File: src/rtl/dec_scan.sv
// dec_scan: registered one-hot decoder with a scan sequencer.
//
// Direct mode latches a select code and holds the matching one-hot output.
// Scan mode walks a single high bit from the start index upwards, dwelling
// DWELL cycles on each output. The walk either ends after the top output
// (single pass) or wraps around until stopped (continuous).
//
// Ports:
//   clk       rising-edge clock
//   rst_n     asynchronous active-low reset
//   in_valid  command strobe, accepted when in_valid && in_ready
//   in_ready  high when not scanning and stop is low (combinational)
//   sel       start/select index, sampled on acceptance
//   mode      00 direct, 01 scan single-pass, 10 scan continuous, 11 direct
//   stop      abort, highest priority
//   D         registered one-hot (or all-zero) output
//   busy      registered, high while scanning
//   done      registered one-cycle pulse at the end of a single-pass scan
module dec_scan #(
  parameter int unsigned N     = 3,
  parameter int unsigned DWELL = 1
) (
  input  logic              clk,
  input  logic              rst_n,
  input  logic              in_valid,
  output logic              in_ready,
  input  logic [N-1:0]      sel,
  input  logic [1:0]        mode,
  input  logic              stop,
  output logic [(1<<N)-1:0] D,
  output logic              busy,
  output logic              done
);

  localparam int unsigned W  = 1 << N;
  localparam int unsigned DW = (DWELL > 1) ? $clog2(DWELL) : 1;

  localparam logic [DW-1:0] DwellLast = DW'(DWELL - 1);
  localparam logic [N-1:0]  IdxMax    = {N{1'b1}};

  typedef enum logic [1:0] {
    StIdle,
    StHold,
    StScan
  } state_t;

  state_t        r_state;
  logic [N-1:0]  r_idx;
  logic [DW-1:0] r_dwell;
  logic          r_cont;
  logic [W-1:0]  r_d;
  logic          r_busy;
  logic          r_done;

  logic          w_accept;
  logic          w_is_scan_cmd;
  logic [W-1:0]  w_onehot;

  assign in_ready      = (r_state != StScan) && !stop;
  assign w_accept      = in_valid && in_ready;
  // mode 11 falls through to direct behaviour
  assign w_is_scan_cmd = (mode == 2'b01) || (mode == 2'b10);
  assign w_onehot      = {{(W-1){1'b0}}, 1'b1} << sel;

  always_ff @(posedge clk or negedge rst_n) begin
    if (!rst_n) begin
      r_state <= StIdle;
      r_idx   <= '0;
      r_dwell <= '0;
      r_cont  <= 1'b0;
      r_d     <= '0;
      r_busy  <= 1'b0;
      r_done  <= 1'b0;
    end else begin
      r_done <= 1'b0;
      if (stop) begin
        // Abort wins over everything, including a command on the same edge.
        r_state <= StIdle;
        r_dwell <= '0;
        r_d     <= '0;
        r_busy  <= 1'b0;
      end else if (w_accept) begin
        r_idx   <= sel;
        r_d     <= w_onehot;
        r_dwell <= '0;
        if (w_is_scan_cmd) begin
          r_state <= StScan;
          r_busy  <= 1'b1;
          r_cont  <= (mode == 2'b10);
        end else begin
          r_state <= StHold;
          r_busy  <= 1'b0;
        end
      end else if (r_state == StScan) begin
        if (r_dwell == DwellLast) begin
          r_dwell <= '0;
          if (r_idx != IdxMax) begin
            r_idx <= r_idx + 1'b1;
            r_d   <= r_d << 1;
          end else if (r_cont) begin
            r_idx <= '0;
            r_d   <= {{(W-1){1'b0}}, 1'b1};
          end else begin
            // Single pass never wraps: finish after the top output.
            r_state <= StIdle;
            r_d     <= '0;
            r_busy  <= 1'b0;
            r_done  <= 1'b1;
          end
        end else begin
          r_dwell <= r_dwell + 1'b1;
        end
      end
    end
  end

  assign D    = r_d;
  assign busy = r_busy;
  assign done = r_done;

endmodule

File: config.mk
export PLATFORM = asap7
export DESIGN_NAME = dec_scan
export DESIGN_NICKNAME = d
export VERILOG_FILES = /design/src/rtl/dec_scan.sv
export SDC_FILE = /design/constraint.sdc
export NUM_CORES = 1
export LEC_CHECK = 0
export BUFFER_PORTS_ARGS = -buffer_cell BUFx2_ASAP7_75t_R
export CORE_AREA = 0.5 0.5 5.8 6
export CORNER = TC
export DETAILED_ROUTE_END_ITERATION = 10
export DIE_AREA = 0 0 6.3 6.5
export MAX_ROUTING_LAYER = M5
export PLACE_DENSITY = 0.77
export SKIP_LAST_GASP = 1
export SLEW_MARGIN = 25
export SYNTH_ARGS = -nofsm -noshare
export SYNTH_HDL_FRONTEND = slang
export SYNTH_SLANG_ARGS = --single-unit
File: constraint.sdc
# times in ps, capacitances in fF
create_clock -name clk -period 240 [get_ports clk]
set_clock_uncertainty 15 [all_clocks]
set_input_delay 72 -clock clk [delete_from_list [all_inputs] [get_ports clk]]
set_output_delay 72 -clock clk [all_outputs]
set_load 1 [all_outputs]
Word level (Yosys, flattened, before mapping):

Index checks and enable logic that the tools add are counted.

* bits in registers: 17
* logic and storage cells: 66

* add/sub/neg operators: 2
* equality and inequality tests: 9
* shifts and indexed selects: 1
* multiplexer cells: 35
* bitwise gates (word level): 1
* reductions and logical operators: 11

Operator list (count)
* two-way mux 8 bit: 5
* two-way mux 1 bit: 18
* two-way mux 3 bit: 5
* two-way mux 2 bit: 7
* AND reduction 4 bit: 2
* << shifter 1 x 3 -> 8 bit (first input constant): 1
* != test 3 x 2 -> 1 bit (second input constant): 2
* != test 3 bit (second input constant): 2
* nonzero test 3 bit: 2
* equality test 2 bit (second input constant): 2
* adder 3 x 1 -> 3 bit (second input constant): 1
* AND reduction 3 bit: 1
* equality test 2 x 1 -> 1 bit (second input constant): 1
* logical AND 1 bit: 2
* != test 2 x 1 -> 1 bit (second input constant): 1
* != test 2 bit (second input constant): 1
* AND reduction 2 bit: 1
* nonzero test 2 bit: 1
* adder 1 bit (second input constant): 1
* zero test 1 bit: 1
* logical OR 1 bit: 1
* inverter 1 bit: 1

Depth between registers and ports, before layout:

Gate-level depths: netlist (run 1).

* depth in word-level cells: 6
* depth in mapped cells: 7
* gate-level depth less buffers: 5

Least setup slack after synthesis (run 1):

Ideal clock, no wire load.

* path type: input -> register
* start: input stop
* end: register r_d[0], in the netlist D[0]
* data arrival time: 219.5 ps
* data required time: 205.8 ps
* path slack: -13.7 ps
* cell stages on the path: 7
* path buffers: 2
* cell sequence: BUFx6f > INVx2 > OA211x2 > BUFx4f > OR3x1 > AOI21x1 > AO21x1

* cells in the longest elaborated chain, start to end: 5

RTL lines
* from (decl): RTL line 29 `input logic stop,`
* zero test 1 bit: RTL line 59 `assign in_ready = (r_state != StScan) && !stop;`
* logical AND 1 bit: RTL line 59
* logical AND 1 bit: RTL line 60 `assign w_accept = in_valid && in_ready;`
* != test 3 x 2 -> 1 bit (no line), or another cell as far along
* AND reduction 2 bit (no line) / two-way mux 8 bit (equally long branches)
* to (signal assigned): RTL line 84 `r_d <= w_onehot;`
* to (signal assigned): RTL line 99 `r_d <= r_d << 1;`
* to (signal assigned): RTL line 102 `r_d <= {{(W-1){1'b0}}, 1'b1};`
* to (decl): RTL line 51 `logic [W-1:0] r_d;`

Parallel ways exist; a longest one is shown, timed or not.
A chain may end at the register's enable or synchronous reset.

Worst setup path in the final report (run 1):

* start: register r_state[1]
* end: output in_ready

* cells in the longest elaborated chain, start to end: 2

RTL lines
* from (decl): RTL line 47 `state_t r_state;`
* from (signal assigned): RTL line 67 `r_state <= StIdle;`
* from (signal assigned): RTL line 78 `r_state <= StIdle;`
* from (signal assigned): RTL line 87 `r_state <= StScan;`
* != test 2 bit: RTL line 59
* logical AND 1 bit: RTL line 59
* to (decl): RTL line 26 `output logic in_ready,`

Every way passes these cells.

==> metrics.log, run 1 <==
[metrics] outcome: complete, but fails checks
[metrics] violations in the final reports: negative setup slack
[metrics] post-route core utilization: 69.4%
[metrics] proportion of netlist area held by the largest area contributor: 44.2%
[metrics] Psw: 0.0587 mW
[metrics] pin count of the biggest net entering global routing: 16
[metrics] fmax: 3.70 GHz
[metrics] vias in the first global route: 1042
[metrics] hold buffers post-CTS: 0
[metrics] post-detailed-placement cell area: 17.3 µm²
[metrics] number of detailed-routing iterations run before antenna repair: 2
[metrics] setup violators final: 14
[metrics] post-route standard cell area excluding fillers: 19.6 µm²
[metrics] TritonCTS clock tree: done
[metrics] Cell Count, Final, Fillers Out: 198
[metrics] Routed wire per std cell: 1.38 µm
[metrics] worst hold slack: 12.4 ps
[metrics] internal portion of total power: 0.120 mW
[metrics] Placement Setup Slack: -19.5 ps
[metrics] commonest cells in the synthesized netlist: 15 x DFFASRHQNx1_ASAP7_75t_R, 15 x INVx1_ASAP7_75t_R, 6 x OR3x1_ASAP7_75t_R
[metrics] sequential fraction of the synthesis area: 44.2%
[metrics] number of buffers created by CTS: 3
[metrics] number of vias in the routed layout: 1124
[metrics] Worst slew margin: 79.0%
[metrics] largest fanout of any net on the critical path: 3
[metrics] fraction of layout cells with a size suffix above 1: 48.7%
[metrics] CTS Root Buffer Type: BUFx2_ASAP7_75t_R
[metrics] Worst Max-Slew Pin Slew: 67.3 ps
[metrics] fin crit period: 270 ps
[metrics] WL M4: 18 µm
[metrics] data arrival time at the worst-slack endpoint: 183 ps
[metrics] total number of placement rows: 20
[metrics] final-report hold violation count: 0
[metrics] count of antenna-violating nets left after detailed routing: 0
[metrics] count of distinct cell types in the synthesized netlist: 28
[metrics] part of the power in registers: 33.0%
[metrics] number of pins with negative max-slew slack in the final report: 0
[metrics] maximum clock path buffer count: 2
[metrics] clock sink count: 15
[metrics] x dimension of the die: 6.30 µm
[metrics] port bufs: 19
[metrics] proportion of total power due to net switching: 32.8%
[metrics] Max-cap violations: 0
[metrics] initial core utilization: 45.5%
[metrics] fraction of synthesis flops using an asynchronous set or reset pin: 100%
[metrics] worst hold path class: in2async
[metrics] critical path class: reg2out
[metrics] synth top area cells: DFFASRHQNx1_ASAP7_75t_R 44%, INVx1_ASAP7_75t_R 5.1%, OAI22x1_ASAP7_75t_R 4.5%, OAI21x1_ASAP7_75t_R 4.5%, OR3x1_ASAP7_75t_R 4.1%
[metrics] number of filler instances in the final layout: 142
[metrics] number of inserted diodes: 0
[metrics] global-route wire length before repair: 441 µm
[metrics] top_reg_cell synth: DFFASRHQNx1_ASAP7_75t_R
[metrics] peak ir drop on the vdd network: 5.54 mV
[metrics] wirelength, routed: 274 µm
[metrics] data required time of the worst path: 153 ps
[metrics] cell leakage power: 17.0 nW
[metrics] M3 wirelength from detailed routing: 142 µm
[metrics] FF+latch area: 5.69 µm²
[metrics] Logic pwr share: 36.1%
[metrics] aggregate negative setup slack: -206 ps
[metrics] cell accounting for the most synthesized area: DFFASRHQNx1_ASAP7_75t_R
[metrics] overall die height: 6.50 µm
[metrics] core footprint: 28.3 µm²
[metrics] post-route clock period utilization: 113%
[metrics] post-detailed-route via-to-cell ratio: 5.68
[metrics] smallest setup slack after layout: -30.2 ps
[metrics] Yosys warnings: 1
[metrics] Crit. End Element: primary output
[metrics] number of nets in the layout: 168
[metrics] count of unresolved DRC violations after routing: 0
[metrics] clock insertion delay at the later pin of the skew report: 44 ps
[metrics] crit start category: register
[metrics] footprint of the multi-input gates: 6.27 µm²
[metrics] Post-Syn Area: 12.9 µm²
[metrics] number of cells after detailed placement: 178
[metrics] post-CTS clock slew at the launch and capture registers of the worst setup and hold paths: 30 ps
[metrics] PD cells: 9130 nW/µm²
[metrics] sum of routed wire segments on M2: 103 µm
[metrics] Detailed Place HPWL: 195 µm
[metrics] post-synthesis average cell area: 0.141 µm²
[metrics] synthesis-to-layout area growth: 52.4%
[metrics] flip-flop and latch count after synthesis: 15
[metrics] clock network power share: 30.9%
[metrics] Iter 0 DRT Violations: 12
[metrics] overall fraction of global-route tracks in use: 10.9%
[metrics] RSZ-0062 raised after global routing: yes
[metrics] CTS H-tree depth: 1
[metrics] total power: 0.179 mW
[metrics] area of the die: 41.0 µm²
[metrics] RePlAce Congestion: 0.511
[metrics] ports placed on the boundary: 20
[metrics] remaining global-route overflow: 0
[metrics] Post-Synthesis Cells: 91
[layout make-up]
| cell class | instances | share of cell area (%) |
|---|---|---|
| clock buffer | 4 | 2.15 |
| inverter | 17 | 4.09 |
| multi-input combinational | 55 | 31.9 |
| sequential | 15 | 29.0 |
| tap | 40 | 5.94 |
| tie | 15 | 3.34 |
| timing repair buffer | 52 | 23.6 |
[repair_timing]
item / 4_1_cts / 5_1_grt
setup buffers: 9 / 7
pin swaps: 5 / 9
resized for setup: 5 / 6
setup endpoints to repair: 12 / 20
[routing by layer]
layer,vias up,share of wire (%),global-route usage [%]
M1,433,-,-
M2,605,38,18.0
M3,69,52,17.8
M4,17,6.6,2.01
M5,0,3.3,3.29
M6,0,0,-
M7,-,0,-
[final timing paths]
path,startpoint,endpoint,slack (ps),cells past startpoint
max in group asynchronous,rst_n,r_state[1]$_DFFE_PN0P_,176,1
min reg2reg,D[1]$_DFFE_PN0P_,D[1]$_DFFE_PN0P_,56,2
min in group clk,mode[1],r_cont$_DFFE_PN0P_,36,2
max,r_state[1]$_DFFE_PN0P_,in_ready,-30,4
min,rst_n,D[7]$_DFFE_PN0P_,12,1
max reg2reg,r_state[1]$_DFFE_PN0P_,D[0]$_DFFE_PN0P_,-15,7
[power by group through the flow]
stage / Sequential (mW) / Clock (mW) / Combinational, mW
global route: 0.0596 / 0.0582 / 0.0669
detailed placement: 0.0613 / 0 / 0.0532
finish: 0.0591 / 0.0553 / 0.0647
floorplan: 0.0627 / 0 / 0.0306
global placement: 0.0609 / 0 / 0.0526
CTS: 0.0593 / 0.0559 / 0.0589
[registers in the layout, summed over array words and instances (netlist names)]
register  flops
done          1
r_cont        1
r_state       2
r_idx         3
D             8
[logic make-up after synthesis]
| logic type | share of synthesized area [%] |
|---|---|
| compound gates | 24.6 |
| flops | 44.2 |
| simple gates | 19.7 |
| xor+xnor | 2.49 |
| buf+inv | 8.72 |
| other cells | 0.340 |
[critical path: stages (launching register included)]
cell                     delay [ps]
DFFASRHQNx1_ASAP7_75t_R          73
INVx2_ASAP7_75t_R                16
AND2x4_ASAP7_75t_R               23
NOR2x2_ASAP7_75t_R               10
BUFx3_ASAP7_75t_R                18
[cell usage in the layout, fill, tap and decap left out, drive strengths merged]
cell / count
AO21: 4
NAND2: 2
NAND3: 1
OR3: 6
TIEHI: 15
OR4: 4
INV: 17
AND4: 3
XOR2: 2
AND3: 3
OAI21: 5
AOI21: 2
OA33: 1
AO22: 2
AND2: 2
OA211: 2
BUF: 56
DFFASRHQN: 15
NOR2: 3
AO32: 1
AO211: 1
OR2: 3
OAI22: 4
OA21: 4
Note: power is estimated with default switching activity, not from simulation.
==> run 2: changes to the inputs <==
--- a/config.mk
+++ b/config.mk
@@ -6,10 +6,10 @@
 export NUM_CORES = 1
 export LEC_CHECK = 0
 export BUFFER_PORTS_ARGS = -buffer_cell BUFx2_ASAP7_75t_R
-export CORE_AREA = 0.5 0.5 5.8 6
+export CORE_AREA = 0.5 0.5 6.6 5.3
 export CORNER = TC
 export DETAILED_ROUTE_END_ITERATION = 10
-export DIE_AREA = 0 0 6.3 6.5
+export DIE_AREA = 0 0 7.1 5.8
 export MAX_ROUTING_LAYER = M5
 export PLACE_DENSITY = 0.77
 export SKIP_LAST_GASP = 1
==> metrics.log, run 2 (synthesized netlist as in run 1, its figures left out) <==
[metrics] Max-cap violations: 0
[metrics] CP Cell Sequence: INVx2, AND2x4, NOR2x2, BUFx3
[metrics] number of pins with negative max-slew slack in the final report: 0
[metrics] post-CTS clock slew at the launch and capture registers of the worst setup and hold paths: 27 ps
[metrics] highest-count cells in the layout ignoring fill and taps: 29 x BUFx3_ASAP7_75t_R, 17 x BUFx2_ASAP7_75t_R, 15 x DFFASRHQNx1_ASAP7_75t_R, 15 x TIEHIx1_ASAP7_75t_R, 15 x INVx1_ASAP7_75t_R
[metrics] outcome: complete, but fails checks
[metrics] worst hold path class: in2async
[metrics] TritonCTS clock tree: done
[metrics] reg-to-reg slack, setup: -15 ps
[metrics] ports placed on the boundary: 20
[metrics] hold buffers post-CTS: 0
[metrics] post-route clock period utilization: 111%
[metrics] vias in the first global route: 996
[metrics] CTS H-tree depth: 1
[metrics] wirelength, routed: 253 µm
[metrics] crit start category: register
[metrics] count of unresolved DRC violations after routing: 0
[metrics] post-detailed-placement cell area: 17.0 µm²
[metrics] number of vias in the routed layout: 1040
[metrics] count of antenna-violating nets left after detailed routing: 0
[metrics] most common cell after layout, fill and taps aside: BUFx3_ASAP7_75t_R
[metrics] number of filler instances in the final layout: 147
[metrics] Worst slew margin: 79.1%
[metrics] number of inserted diodes: 0
[metrics] overall die height: 5.80 µm
[metrics] M4 Resource Use GR: 1.75%
[metrics] Crit. End Element: primary output
[metrics] Worst path slowest cell: DFFASRHQNx1_ASAP7_75t_R
[metrics] critical path class: reg2out
[metrics] number of nets in the layout: 162
[metrics] cell leakage power: 15.6 nW
[metrics] launch point of the worst reg-to-reg path: r_state[1]$_DFFE_PN0P_
[metrics] PD cells: 8590 nW/µm²
[metrics] maximum clock path buffer count: 2
[metrics] peak ir drop on the vdd network: 2.60 mV
[metrics] global-route wire length before repair: 404 µm
[metrics] pin count of the biggest net entering global routing: 16
[metrics] RR Endpoint: D[3]$_DFFE_PN0P_
[metrics] smallest setup slack after layout: -26.7 ps
[metrics] post-route core utilization: 67.1%
[metrics] clock insertion delay at the later pin of the skew report: 43 ps
[metrics] worst hold slack: 13.3 ps
[metrics] Detailed Place HPWL: 190 µm
[metrics] RePlAce Congestion: 0.515
[metrics] post-detailed-route via-to-cell ratio: 5.59
[metrics] Iter 0 DRT Violations: 15
[metrics] count of cells along the worst register-to-register path: 7
[metrics] area of the die: 41.2 µm²
[metrics] number of detailed-routing iterations run before antenna repair: 4
[metrics] fin crit period: 267 ps
[metrics] largest fanout of any net on the critical path: 2
[metrics] overall fraction of global-route tracks in use: 10.2%
[metrics] Worst Max-Slew Pin Slew: 66.8 ps
[metrics] violations in the final reports: negative setup slack
[metrics] RSZ-0062 raised after global routing: yes
[metrics] Largest register FFs: 8
[metrics] post-route standard cell area excluding fillers: 18.6 µm²
[metrics] number of buffers created by CTS: 3
[metrics] data arrival time at the worst-slack endpoint: 180 ps
[metrics] core footprint: 27.8 µm²
[metrics] CTS Root Buffer Type: BUFx2_ASAP7_75t_R
[metrics] family of cells with the greatest summed delay on the critical path: flip-flops
[metrics] port bufs: 19
[metrics] largest stage delay on the critical path: 69 ps
[metrics] fraction of layout cells with a size suffix above 1: 45.4%
[metrics] x dimension of the die: 7.10 µm
[metrics] Routed wire per std cell: 1.36 µm
[metrics] synthesis-to-layout area growth: 44.6%
[metrics] total power: 0.160 mW
[metrics] final-report hold violation count: 0
[metrics] data required time of the worst path: 153 ps
[metrics] setup violators final: 13
[metrics] worst path buffer plus inverter count: 2
[metrics] global routing's busiest layer: M2
[metrics] remaining global-route overflow: 0
[metrics] routing usage on M3: 15.3%
[metrics] initial core utilization: 46.4%
[metrics] clock sink count: 15
[metrics] total number of placement rows: 17
[metrics] routing usage on M2: 18.5%
[metrics] fmax: 3.75 GHz
## run 2: worst max path at each step
stage                           endpoint                   start  depth (start not counted)
detailed placement  r_idx[1]$_DFFE_PN0P_                    stop                          5
floorplan           r_idx[2]$_DFFE_PN0P_                    stop                          5
finish                          in_ready  r_state[1]$_DFFE_PN0P_                          4
CTS                             in_ready  r_state[1]$_DFFE_PN0P_                          4
global route                    in_ready  r_state[1]$_DFFE_PN0P_                          4
global placement    r_idx[2]$_DFFE_PN0P_                    stop                          5
## run 2: cell type report
class	count	area [µm²]	area share, %
repair buffers	46	4.07	21.8
well taps	34	0.991	5.32
clock buffers	4	0.292	1.57
multi-input cells	55	6.14	33.0
flip-flops and latches	15	5.69	30.5
inverters	17	0.787	4.23
tie cells	15	0.656	3.52
## run 2: where the power goes
| part | leakage (nW) | switching [mW] | internal [mW] | total, mW |
|---|---|---|---|---|
| combinational | 13.0 | 0.0278 | 0.0320 | 0.0598 |
| clock | 0.273 | 0.0239 | 0.0170 | 0.0409 |
| sequential | 2.26 | 0.00396 | 0.0553 | 0.0593 |
## run 2: timing repair
action,in CTS,in global routing
gates resized for setup,5,4
gates cloned,0,0
setup endpoints to repair,11,21
setup buffers,7,4
pin swaps,7,5
## run 2: through the flow
step                      worst slack (ps)  cells  setup TNS, ps
after floorplan                      -7.33    105          -20.1
after global placement               -18.6    171          -57.0
after detailed placement             -22.6    171          -75.4
after CTS                            -23.5    182           -129
after global routing                 -33.2    186           -258
final                                -26.7    186           -163
## run 2: metal layers
metal	wire length (µm)	vias up	share of wire (%)
M5	10	0	4.0
M2	102	551	40
M4	16	17	6.3
M6	0	0	0
M1	-	422	-
M3	123	50	49
M7	0	-	0
==> run 3: changes to the inputs <==
--- a/config.mk
+++ b/config.mk
@@ -6,12 +6,12 @@
 export NUM_CORES = 1
 export LEC_CHECK = 0
 export BUFFER_PORTS_ARGS = -buffer_cell BUFx2_ASAP7_75t_R
-export CORE_AREA = 0.5 0.5 6.6 5.3
+export CORE_AREA = 0.5 0.5 6.8 5.5
 export CORNER = TC
 export DETAILED_ROUTE_END_ITERATION = 10
-export DIE_AREA = 0 0 7.1 5.8
+export DIE_AREA = 0 0 7.3 6
 export MAX_ROUTING_LAYER = M5
-export PLACE_DENSITY = 0.77
+export PLACE_DENSITY = 0.73
 export SKIP_LAST_GASP = 1
 export SLEW_MARGIN = 25
 export SYNTH_ARGS = -nofsm -noshare
==> metrics.log, run 3 (synthesized netlist as in run 1, its figures left out) <==
[metrics] smallest setup slack after layout: -27.6 ps
[metrics] fmax: 3.74 GHz
[metrics] wirelength, routed: 268 µm
[metrics] CP Cell Sequence: INVx2, AND2x4, NOR2x2, BUFx3
[metrics] final-report hold violation count: 0
[metrics] Worst path slowest cell: DFFASRHQNx1_ASAP7_75t_R
[metrics] number of pins with negative max-slew slack in the final report: 0
[metrics] crit start category: register
[metrics] Max-cap violations: 0
[metrics] number of inserted diodes: 0
[metrics] RePlAce Congestion: 0.496
[metrics] Crit. End Element: primary output
[metrics] core footprint: 30.2 µm²
[metrics] maximum clock path buffer count: 2
[metrics] most common cell after layout, fill and taps aside: BUFx3_ASAP7_75t_R
[metrics] hold buffers post-CTS: 0
[metrics] setup violators final: 15
[metrics] PD cells: 8500 nW/µm²
[metrics] footprint of the multi-input gates: 6.14 µm²
[metrics] largest fanout of any net on the critical path: 3
[metrics] number of detailed-routing iterations run before antenna repair: 3
[metrics] RSZ-0062 raised after global routing: yes
[metrics] vias in the first global route: 1051
[metrics] largest stage delay on the critical path: 71 ps
[metrics] count of antenna-violating nets left after detailed routing: 0
[metrics] number of nets in the layout: 167
[metrics] TritonCTS clock tree: done
[metrics] area of the die: 43.8 µm²
[metrics] Detailed Place HPWL: 197 µm
[metrics] M3 wirelength from detailed routing: 143 µm
[metrics] port bufs: 19
[metrics] violations in the final reports: negative setup slack
[metrics] pin count of the biggest net entering global routing: 16
[metrics] post-CTS clock slew at the launch and capture registers of the worst setup and hold paths: 26 ps
[metrics] post-route clock period utilization: 111%
[metrics] highest-count cells in the layout ignoring fill and taps: 26 x BUFx3_ASAP7_75t_R, 20 x BUFx2_ASAP7_75t_R, 15 x DFFASRHQNx1_ASAP7_75t_R, 15 x TIEHIx1_ASAP7_75t_R, 15 x INVx1_ASAP7_75t_R
[metrics] ports placed on the boundary: 20
[metrics] data arrival time at the worst-slack endpoint: 181 ps
[metrics] synthesis-to-layout area growth: 50.4%
[metrics] critical path class: reg2out
[metrics] count of unresolved DRC violations after routing: 0
[metrics] total power: 0.165 mW
[metrics] Iter 0 DRT Violations: 37
[metrics] global-route wire length before repair: 442 µm
[metrics] FF+latch area: 5.69 µm²
[metrics] overall die height: 6 µm
[metrics] x dimension of the die: 7.30 µm
[metrics] sum of routed wire segments on M2: 94 µm
[metrics] clock sink count: 15
[metrics] worst hold path class: in2async
[metrics] CTS Root Buffer Type: BUFx2_ASAP7_75t_R
[metrics] fraction of layout cells with a size suffix above 1: 47.1%
[metrics] fin crit period: 268 ps
[metrics] number of buffers created by CTS: 3
[metrics] initial core utilization: 42.7%
[metrics] Worst slew margin: 79.8%
[metrics] aggregate negative setup slack: -272 ps
[metrics] WL M4: 21 µm
[metrics] total number of placement rows: 18
[metrics] post-detailed-route via-to-cell ratio: 5.65
[metrics] number of filler instances in the final layout: 162
[metrics] family of cells with the greatest summed delay on the critical path: flip-flops
[metrics] remaining global-route overflow: 0
[metrics] outcome: complete, but fails checks
[metrics] number of vias in the routed layout: 1091
[metrics] Worst Max-Slew Pin Slew: 64.8 ps
[metrics] CTS H-tree depth: 1
[metrics] Largest register FFs: 8
[metrics] worst path buffer plus inverter count: 2
[metrics] data required time of the worst path: 153 ps
[metrics] overall fraction of global-route tracks in use: 10.9%
[metrics] cell leakage power: 16.9 nW
[metrics] Routed wire per std cell: 1.39 µm
[metrics] peak ir drop on the vdd network: 2.37 mV
[metrics] clock insertion delay at the later pin of the skew report: 43 ps
[run 3: cell types whose count changed in the layout (fill, tap and decap cells not counted)]
cell,previous run,this run
BUFx2_ASAP7_75t_R,17,20
BUFx3_ASAP7_75t_R,29,26
BUFx6f_ASAP7_75t_R,4,9
[run 3: stage by stage]
| step | cell area, µm² | setup slack, ps | utilization, % | hold WS, ps | std cells |
|---|---|---|---|---|---|
| 3_5_place_dp | 17.1 | -22.5 | 56.7 | 44.9 | 173 |
| 5_1_grt | 19.4 | -34.2 | 64.2 | 12.6 | 193 |
| 2_1_floorplan | 13.6 | -7.33 | - | 35.8 | 105 |
| 6_report | 19.4 | -27.6 | 64.2 | 13.6 | 193 |
| 4_1_cts | 18.4 | -28.2 | 60.8 | 13.5 | 185 |
| 3_3_place_gp | 17.1 | -19.2 | 56.7 | 44.4 | 173 |
[run 3: layer usage]
metal  share of wire (%)  vias up  track usage (%)
M1                     -      432                -
M2                    35      588             18.1
M3                    53       56             17.1
M4                   7.8       15             2.99
M5                   3.0        0             2.98
M6                     0        0                -
M7                     0        -                -
[run 3: power by group]
group | internal (mW) | switching, mW | leakage, nW
combinational | 0.0360 | 0.0295 | 14.4
sequential | 0.0554 | 0.00398 | 2.26
clock | 0.0169 | 0.0228 | 0.273
[run 3: cell type report]
type,instances,area share [%]
multi-input cells,55,31.7
flip-flops and latches,15,29.4
repair buffers,51,24.5
well taps,36,5.42
inverters,17,4.07
tie cells,15,3.39
clock buffers,4,1.51
[run 3: what timing repair did]
action / in CTS / in global routing
gates cloned: 0 / 0
pin swaps: 9 / 1
setup endpoints to repair: 10 / 19
resized for setup: 5 / 8
setup buffers: 9 / 8
[run 3: worst paths after layout]
| check | startpoint | endpoint | slack [ps] | depth (start not counted) |
|---|---|---|---|---|
| setup / recovery | r_state[1]$_DFFE_PN0P_ | in_ready | -28 | 4 |
| hold / removal | rst_n | D[1]$_DFFE_PN0P_ | 14 | 1 |
| max in group asynchronous | rst_n | done$_DFF_PN0_ | 177 | 1 |
| min in group clk | mode[1] | r_cont$_DFFE_PN0P_ | 36 | 2 |
| setup reg to reg | r_state[1]$_DFFE_PN0P_ | D[5]$_DFFE_PN0P_ | -27 | 8 |
| hold reg to reg | D[1]$_DFFE_PN0P_ | D[1]$_DFFE_PN0P_ | 55 | 2 |
